[src/rtl/dm_pkg.sv]
// Shared definitions for the data-memory stage: memory opcodes, access sizes,
// the IDLE/BUSY state encoding and small lane helpers used when issuing a request.
package dm_pkg;

    // Memory opcodes (instruction bits [31:26])
    localparam logic [5:0] OP_LB  = 6'h20;
    localparam logic [5:0] OP_LH  = 6'h21;
    localparam logic [5:0] OP_LW  = 6'h23;
    localparam logic [5:0] OP_LBU = 6'h24;
    localparam logic [5:0] OP_LHU = 6'h25;
    localparam logic [5:0] OP_SB  = 6'h28;
    localparam logic [5:0] OP_SH  = 6'h29;
    localparam logic [5:0] OP_SW  = 6'h2B;

    // Request FSM states
    typedef enum logic {
        ST_IDLE = 1'b0,
        ST_BUSY = 1'b1
    } dm_state_e;

    // Access width of a memory operation
    typedef enum logic [1:0] {
        SZ_BYTE = 2'd0,
        SZ_HALF = 2'd1,
        SZ_WORD = 2'd2
    } mem_size_e;

    // Any opcode that is not a byte or halfword access is treated as a word access,
    // so a stray opcode carrying MemRead/MemWrite still behaves predictably.
    function automatic mem_size_e op_size(input logic [5:0] op);
        mem_size_e sz;
        case (op)
            OP_LB, OP_LBU, OP_SB: sz = SZ_BYTE;
            OP_LH, OP_LHU, OP_SH: sz = SZ_HALF;
            default:              sz = SZ_WORD;
        endcase
        return sz;
    endfunction

    // Only LB and LH sign-extend their result.
    function automatic logic op_signed(input logic [5:0] op);
        return (op == OP_LB) || (op == OP_LH);
    endfunction

    // Byte enables for an access of the given size at the given byte offset.
    function automatic logic [3:0] lane_be(input mem_size_e sz, input logic [1:0] off);
        logic [3:0] be;
        case (sz)
            SZ_BYTE: be = 4'b0001 << off;
            SZ_HALF: be = off[1] ? 4'b1100 : 4'b0011;
            default: be = 4'b1111;
        endcase
        return be;
    endfunction

    // Store data replicated across every lane so the byte enables alone pick the target.
    function automatic logic [31:0] lane_data(input mem_size_e sz, input logic [31:0] d);
        logic [31:0] w;
        case (sz)
            SZ_BYTE: w = {4{d[7:0]}};
            SZ_HALF: w = {2{d[15:0]}};
            default: w = d;
        endcase
        return w;
    endfunction

endpackage

[src/rtl/load_align.sv]
// Combinational load extraction: picks the addressed byte/halfword out of a
// little-endian read word and sign- or zero-extends it to 32 bits.
module load_align
    import dm_pkg::*;
(
    input  logic [31:0] rdata,
    input  logic [1:0]  offset,
    input  mem_size_e   size,
    input  logic        sign_ext,
    output logic [31:0] data
);

    logic [7:0]  lane [4];
    logic [7:0]  byte_sel;
    logic [15:0] half_sel;

    // Split the read word into its four byte lanes (lane 0 = least significant).
    genvar gi;
    generate
        for (gi = 0; gi < 4; gi++) begin : g_lane
            assign lane[gi] = rdata[8*gi +: 8];
        end
    endgenerate

    // Select the addressed lane(s) and extend to the full register width.
    always_comb begin
        byte_sel = lane[offset];
        half_sel = offset[1] ? rdata[31:16] : rdata[15:0];
        case (size)
            SZ_BYTE: data = {{24{sign_ext & byte_sel[7]}}, byte_sel};
            SZ_HALF: data = {{16{sign_ext & half_sel[15]}}, half_sel};
            default: data = rdata;
        endcase
    end

endmodule

[src/rtl/dm_stage.sv]
// Data-memory pipeline stage: decodes the memory operation, issues a single
// registered request per access, freezes upstream until the access completes,
// and loads the DM/WB pipeline register.
module dm_stage
    import dm_pkg::*;
(
    input  logic        clk,
    input  logic        rst_n,
    input  logic [31:0] instructionDM,
    input  logic [31:0] ALUresDM,
    input  logic [31:0] DMRead2,
    input  logic        DMMemRead,
    input  logic        DMMemWrite,
    input  logic        DMMemToReg,
    input  logic        DMRegWrite,
    input  logic [4:0]  DMwriteReg,
    output logic        mem_req,
    output logic        mem_we,
    output logic [31:0] mem_addr,
    output logic [3:0]  mem_be,
    output logic [31:0] mem_wdata,
    input  logic        mem_ack,
    input  logic [31:0] mem_rdata,
    output logic        stall,
    output logic [31:0] WBinstruction,
    output logic [31:0] WBALUres,
    output logic [31:0] WBreadData,
    output logic        WBMemToReg,
    output logic        WBRegWrite,
    output logic [4:0]  WBwriteReg,
    output logic        WBmisalign
);

    // ---------------------------------------------------------------
    // Decode
    // ---------------------------------------------------------------
    logic [5:0] opcode;
    mem_size_e  op_sz;
    logic       memop;
    logic       misaligned;
    logic       aligned_memop;

    assign opcode        = instructionDM[31:26];
    assign op_sz         = op_size(opcode);
    assign memop         = DMMemRead | DMMemWrite;
    assign aligned_memop = memop & ~misaligned;

    // Halfwords need an even address, words a 4-byte aligned one; bytes never fault.
    always_comb begin
        misaligned = 1'b0;
        if (memop) begin
            case (op_sz)
                SZ_HALF: misaligned = ALUresDM[0];
                SZ_WORD: misaligned = (ALUresDM[1:0] != 2'b00);
                default: misaligned = 1'b0;
            endcase
        end
    end

    // ---------------------------------------------------------------
    // Request FSM
    // ---------------------------------------------------------------
    dm_state_e state_q, state_d;
    logic      issue;
    logic      complete;

    // State register.
    always_ff @(posedge clk or negedge rst_n) begin
        if (!rst_n) begin
            state_q <= ST_IDLE;
        end else begin
            state_q <= state_d;
        end
    end

    // Next state and stall: the issuing cycle always stalls, so every access costs at least one cycle.
    always_comb begin
        state_d  = state_q;
        stall    = 1'b0;
        issue    = 1'b0;
        complete = 1'b0;
        case (state_q)
            ST_IDLE: begin
                if (aligned_memop) begin
                    state_d = ST_BUSY;
                    stall   = 1'b1;
                    issue   = 1'b1;
                end
            end
            ST_BUSY: begin
                if (mem_ack) begin
                    state_d  = ST_IDLE;
                    complete = 1'b1;
                end else begin
                    stall = 1'b1;
                end
            end
            default: state_d = ST_IDLE;
        endcase
    end

    // ---------------------------------------------------------------
    // Request registers (held stable for the whole BUSY period)
    // ---------------------------------------------------------------
    logic        mem_req_q;
    logic        mem_we_q;
    logic [31:0] mem_addr_q;
    logic [3:0]  mem_be_q;
    logic [31:0] mem_wdata_q;
    logic        ld_q;       // access returns data to the register file
    logic [1:0]  ld_off_q;   // byte offset inside the word
    mem_size_e   ld_size_q;
    logic        ld_sign_q;

    // Capture the request on issue; drop mem_req when the acknowledge arrives.
    // A store wins over a load when both controls are set, so no load data is kept.
    always_ff @(posedge clk or negedge rst_n) begin
        if (!rst_n) begin
            mem_req_q   <= 1'b0;
            mem_we_q    <= 1'b0;
            mem_addr_q  <= '0;
            mem_be_q    <= '0;
            mem_wdata_q <= '0;
            ld_q        <= 1'b0;
            ld_off_q    <= '0;
            ld_size_q   <= SZ_WORD;
            ld_sign_q   <= 1'b0;
        end else if (issue) begin
            mem_req_q   <= 1'b1;
            mem_we_q    <= DMMemWrite;
            mem_addr_q  <= {ALUresDM[31:2], 2'b00};
            mem_be_q    <= lane_be(op_sz, ALUresDM[1:0]);
            mem_wdata_q <= lane_data(op_sz, DMRead2);
            ld_q        <= DMMemRead & ~DMMemWrite;
            ld_off_q    <= ALUresDM[1:0];
            ld_size_q   <= op_sz;
            ld_sign_q   <= op_signed(opcode);
        end else if (complete) begin
            mem_req_q   <= 1'b0;
        end
    end

    assign mem_req   = mem_req_q;
    assign mem_we    = mem_we_q;
    assign mem_addr  = mem_addr_q;
    assign mem_be    = mem_be_q;
    assign mem_wdata = mem_wdata_q;

    // ---------------------------------------------------------------
    // Load data alignment
    // ---------------------------------------------------------------
    logic [31:0] load_data;

    load_align u_load_align (
        .rdata    (mem_rdata),
        .offset   (ld_off_q),
        .size     (ld_size_q),
        .sign_ext (ld_sign_q),
        .data     (load_data)
    );

    // ---------------------------------------------------------------
    // DM/WB pipeline register
    // ---------------------------------------------------------------
    logic [31:0] wb_instr_q;
    logic [31:0] wb_alu_q;
    logic [31:0] wb_rdata_q;
    logic        wb_m2r_q;
    logic        wb_rw_q;
    logic [4:0]  wb_wreg_q;
    logic        wb_mis_q;

    // Advance when not stalled, otherwise insert a bubble; read data only changes on a completed load.
    always_ff @(posedge clk or negedge rst_n) begin
        if (!rst_n) begin
            wb_instr_q <= '0;
            wb_alu_q   <= '0;
            wb_rdata_q <= '0;
            wb_m2r_q   <= 1'b0;
            wb_rw_q    <= 1'b0;
            wb_wreg_q  <= '0;
            wb_mis_q   <= 1'b0;
        end else if (!stall) begin
            wb_instr_q <= instructionDM;
            wb_alu_q   <= ALUresDM;
            wb_m2r_q   <= DMMemToReg;
            wb_rw_q    <= DMRegWrite & ~misaligned;
            wb_wreg_q  <= DMwriteReg;
            wb_mis_q   <= misaligned;
            if (complete && ld_q) begin
                wb_rdata_q <= load_data;
            end
        end else begin
            wb_instr_q <= '0;
            wb_m2r_q   <= 1'b0;
            wb_rw_q    <= 1'b0;
            wb_mis_q   <= 1'b0;
        end
    end

    assign WBinstruction = wb_instr_q;
    assign WBALUres      = wb_alu_q;
    assign WBreadData    = wb_rdata_q;
    assign WBMemToReg    = wb_m2r_q;
    assign WBRegWrite    = wb_rw_q;
    assign WBwriteReg    = wb_wreg_q;
    assign WBmisalign    = wb_mis_q;

endmodule
[config.mk]
export PLATFORM = ihp-sg13g2
export DESIGN_NAME = dm_stage
export DESIGN_NICKNAME = d
export VERILOG_FILES = /design/src/rtl/dm_pkg.sv /design/src/rtl/load_align.sv /design/src/rtl/dm_stage.sv
export SDC_FILE = /design/constraint.sdc
export NUM_CORES = 1
export LEC_CHECK = 0
export BUFFER_PORTS_ARGS = -buffer_cell sg13g2_buf_2
export CORE_UTILIZATION = 45
export CTS_CLUSTER_SIZE = 8
export DETAILED_ROUTE_END_ITERATION = 10
export PLACE_DENSITY_LB_ADDON = 0.15
export SETUP_SLACK_MARGIN = 0.4
export SLEW_MARGIN = 25
export SYNTH_ARGS = -nofsm -noshare
export SYNTH_HDL_FRONTEND = slang
export SYNTH_SLANG_ARGS = --single-unit
[constraint.sdc]
create_clock -name clk -period 3.22 [get_ports clk]
set_input_delay 0.483 -clock clk [delete_from_list [all_inputs] [get_ports clk]]
set_output_delay 0.483 -clock clk [all_outputs]
set_load 0.005 [all_outputs]
==> impl_summary.txt <==
----------------------------------------------------
[Logic synthesis]
  Combined area of all synthesized cells ... 15,800 um^2
  Post-Synthesis Mean Instance Area ... 18.7 um^2
  Flops & latches, synth ... 179
  Cells taking the most area after synthesis ... dfrbpq_1 (55%), mux2_1 (12%), a22oi_1 (4.9%)
  Yosys top cell by area ... dfrbpq_1
  Portion of synthesized cell area occupied by the leading cell type ... 0.554
  Post-synth cell types ... 27
  Ys Warns ... 1
  Cell count after synthesis ... 848
  Proportion of synthesized chip area in sequential cells ... 0.554

[Critical path]
  CP Launch Type ... flop
  Critical path data arrival time ... 1.37 ns
  Largest fanout of any net on the critical path ... 8
  Kind of end point of the critical path ... output pin
  Required time worst endpoint ... 2.74 ns
  CP Class ... flop to output pin

[Route]
  Routed wire length on Metal4 ... 867 um
  Final WL ... 39,300 um
  Metal2 Wirelength ... 20,200 um
  Highest metal layer used by the detailed router ... Metal4
  Drt via density ... 6.02
  Remaining antenna violation count after routing ... 0
  Post-detailed-route wirelength per cell ... 31.1 um
  Metal3 wire length ... 18,100 um
  Violation count after the first detailed-route iteration ... 363
  Residual DRC ... 0
  Detailed Routing Iterations Pass 1 ... 5
  Via count ... 7,598

[STA]
  Hold slack ... 0.265 ns
  Final critical-path required period ... 1.85 ns
  Slew @ Worst Pin ... 0.601 ns
  Max Transition Viols Final ... 0
  Highest achievable clock rate ... 0.541 GHz
  Count of endpoints failing setup in the final report ... 0
  Setup TNS after final layout ... 0 ns
  Slew HR ... 0.760
  Final worst-path cycle share ... 0.574
  Number of hold violations in the final report ... 0
  RSZ-0062 raised after global routing ... no
  Max-fanout violation count ... 1
  Worst setup skew after layout ... 0.00867 ns
  Worst setup margin ... 1.37 ns

[Global route]
  Total track usage ... 0.103
  Number of global-route vias before repair ... 8,059
  Number of antenna violations at the first check in global routing ... 0
  Largest net degree at the start of global routing ... 17
  Remaining global-route overflow ... 0
  Wire length of the first global-routing pass ... 58,100 um

[Finish]
  Total non-filler cell area in the finished layout ... 20,400 um^2
  Total inserted antenna cells ... 0
  Number of nets in the layout ... 1,392
  Area delta synth->final ... 28.8%
  Non-filler instance count after layout ... 1,263
  Fraction of layout cells with a size suffix above 1 ... 0.289

[Placement]
  Placer Congestion ... 0.591
  Port-buffer cells ... 312
  Worst-case setup slack after placement ... 1.23 ns
  Number of cells after detailed placement ... 1,201
  HPWL Detailed ... 31,400 um
  Area post-placement ... 18,800 um^2

[CTS]
  CTS tree ... built
  CTS Buf Count ... 49
  Clock slew seen by the registers of the worst setup and hold paths ... 0.03 ns
  Post-cts repair resize count ... 0
  Number of buffers inserted by hold repair at cts ... 0
  Number of setup buffers added after CTS ... 0
  Clock buffer depth ... 3
  CTS root buffer ... buf_8
  Clock latency on the worst-skew pair ... 0.37 ns
  CTS H-tree lvls ... 5
  Sink count of the clock tree ... 179

[Floorplanning]
  Initial cell density of the core ... 0.456
  Standard-cell rows ... 49
  Area of the core region ... 34,700 um^2
  Floorplan die height ... 222 um
  Well tap count ... 0
  Die ar. ... 49,500 um^2
  Width of the chip ... 222 um
  I/O Pins ... 315

[Power]
  Internal power of the cells ... 0.00604 W
  P_sw ... 0.00161 W
  Share of power burned in combinational logic ... 0.183
  Power density over the cells ... 376 nW/um^2
  Sequential share of power ... 0.528
  Switching share of power ... 0.211
  Clock power frac ... 0.289
  Worst vdd ir ... 5330 uV
  Leak ... 1040 nW

[Outcome]
  Status ... finished, violations left
  Violated checks ... max-fanout violations

[Run]
  Number of violations of the max-capacitance limit ... 0

[Hold path]
  Path class of the lowest-slack min-delay path ... input port to flop

----------------------------------------------------
==> cells by family after synthesis <==
kind of cell | Yosys count | share of synthesized area
compound gates | 166 | 0.107
buf+inv | 158 | 0.0741
simple gates | 238 | 0.142
mux | 106 | 0.122
other cells | 1 | 0.000459
flops | 179 | 0.554
==> critical path, cell delays in order, from the launching register on <==
cell and delay (ns):
dfrbpq_1 0.21, buf_1 0.16, or2_1 0.17, a21o_1 0.11, buf_1 0.16, nand2_1 0.08, buf_2 0.10
==> synthesized netlist by cell type <==
cell type,instances
nand3_1,76
nor2_1,6
buf_4,4
and3_1,33
buf_1,50
mux2_1,106
o21ai_1,57
nor3_1,44
nand2b_1,9
or2_1,2
nand3b_1,1
buf_8,6
a221oi_1,8
nor4_1,1
nand2_1,19
tielo,1
a21oi_1,24
a22oi_1,72
and4_1,1
nor2_2,1
a21o_1,5
nor2b_1,5
nor2b_2,1
dfrbpq_1,179
and2_1,39
buf_2,21
inv_1,77
==> layer usage <==
layer / up-vias / GRT usage
Metal5: - / 0
Metal4: 0 / 0
Metal3: 152 / 0.170
Metal2: 3515 / 0.248
Metal1: 3931 / -
==> stage by stage <==
stage          power, W   util
2_1_floorplan   0.00469      -
3_3_place_gp    0.00547  0.542
3_5_place_dp    0.00549  0.542
4_1_cts         0.00771  0.588
5_1_grt         0.00799  0.588
6_report        0.00765  0.588
==> final timing paths <==
kind	slack [ns]	cells after the start	from	to
min	0.27	2	instructionDM[15]	WBinstruction[15]
min reg2reg	0.28	2	WBreadData[4]	WBreadData[4]
max in group asynchronous	1.91	5	rst_n	mem_wdata[25]
max reg2reg	1.52	8	state_q	WBinstruction[2]
min in group asynchronous	0.35	1	rst_n	mem_addr[8]
max	1.37	6	state_q	stall
==> cell type report <==
type,instances,area [um^2]
Clock buffer,49,1500
Clock inverter,13,70.8
Fill cell,1854,14300
Inverter,77,419
Multi-Input combinational cell,510,5870
Sequential cell,179,8770
Tie cell,2,14.5
Timing Repair Buffer,433,3720
==> cells in the final DEF, fill, tap and decap left out, drive strengths merged, types with 2 or more instances in the layout <==
cell type  count
a21oi         24
nand2b         9
buf          482
nor2           7
nor3          44
a22oi         72
a21o           5
tielo          2
or2            2
inv           90
mux2         106
o21ai         57
nand2         19
nand3         76
nor2b          6
dfrbpq       179
and2          39
and3          33
a221oi         8
==> flip-flops by register name, summed over array words and instances, names as in the netlist, 2 cells and up <==
name / flops
mem_addr: 30
WBALUres: 32
WBwriteReg: 5
mem_wdata: 32
ld_size_q: 2
ld_off_q: 2
mem_be: 4
WBinstruction: 32
WBreadData: 32
==> power groups by stage <==
stage          Combinational [W]  Sequential [W]  Clock [W]
2_1_floorplan           0.000674         0.00401          0
3_3_place_gp             0.00140         0.00407          0
3_5_place_dp             0.00142         0.00406          0
4_1_cts                  0.00142         0.00405    0.00224
5_1_grt                  0.00155         0.00410    0.00235
6_report                 0.00140         0.00404    0.00221
No activity file was read; power rests on OpenSTA's default activity.
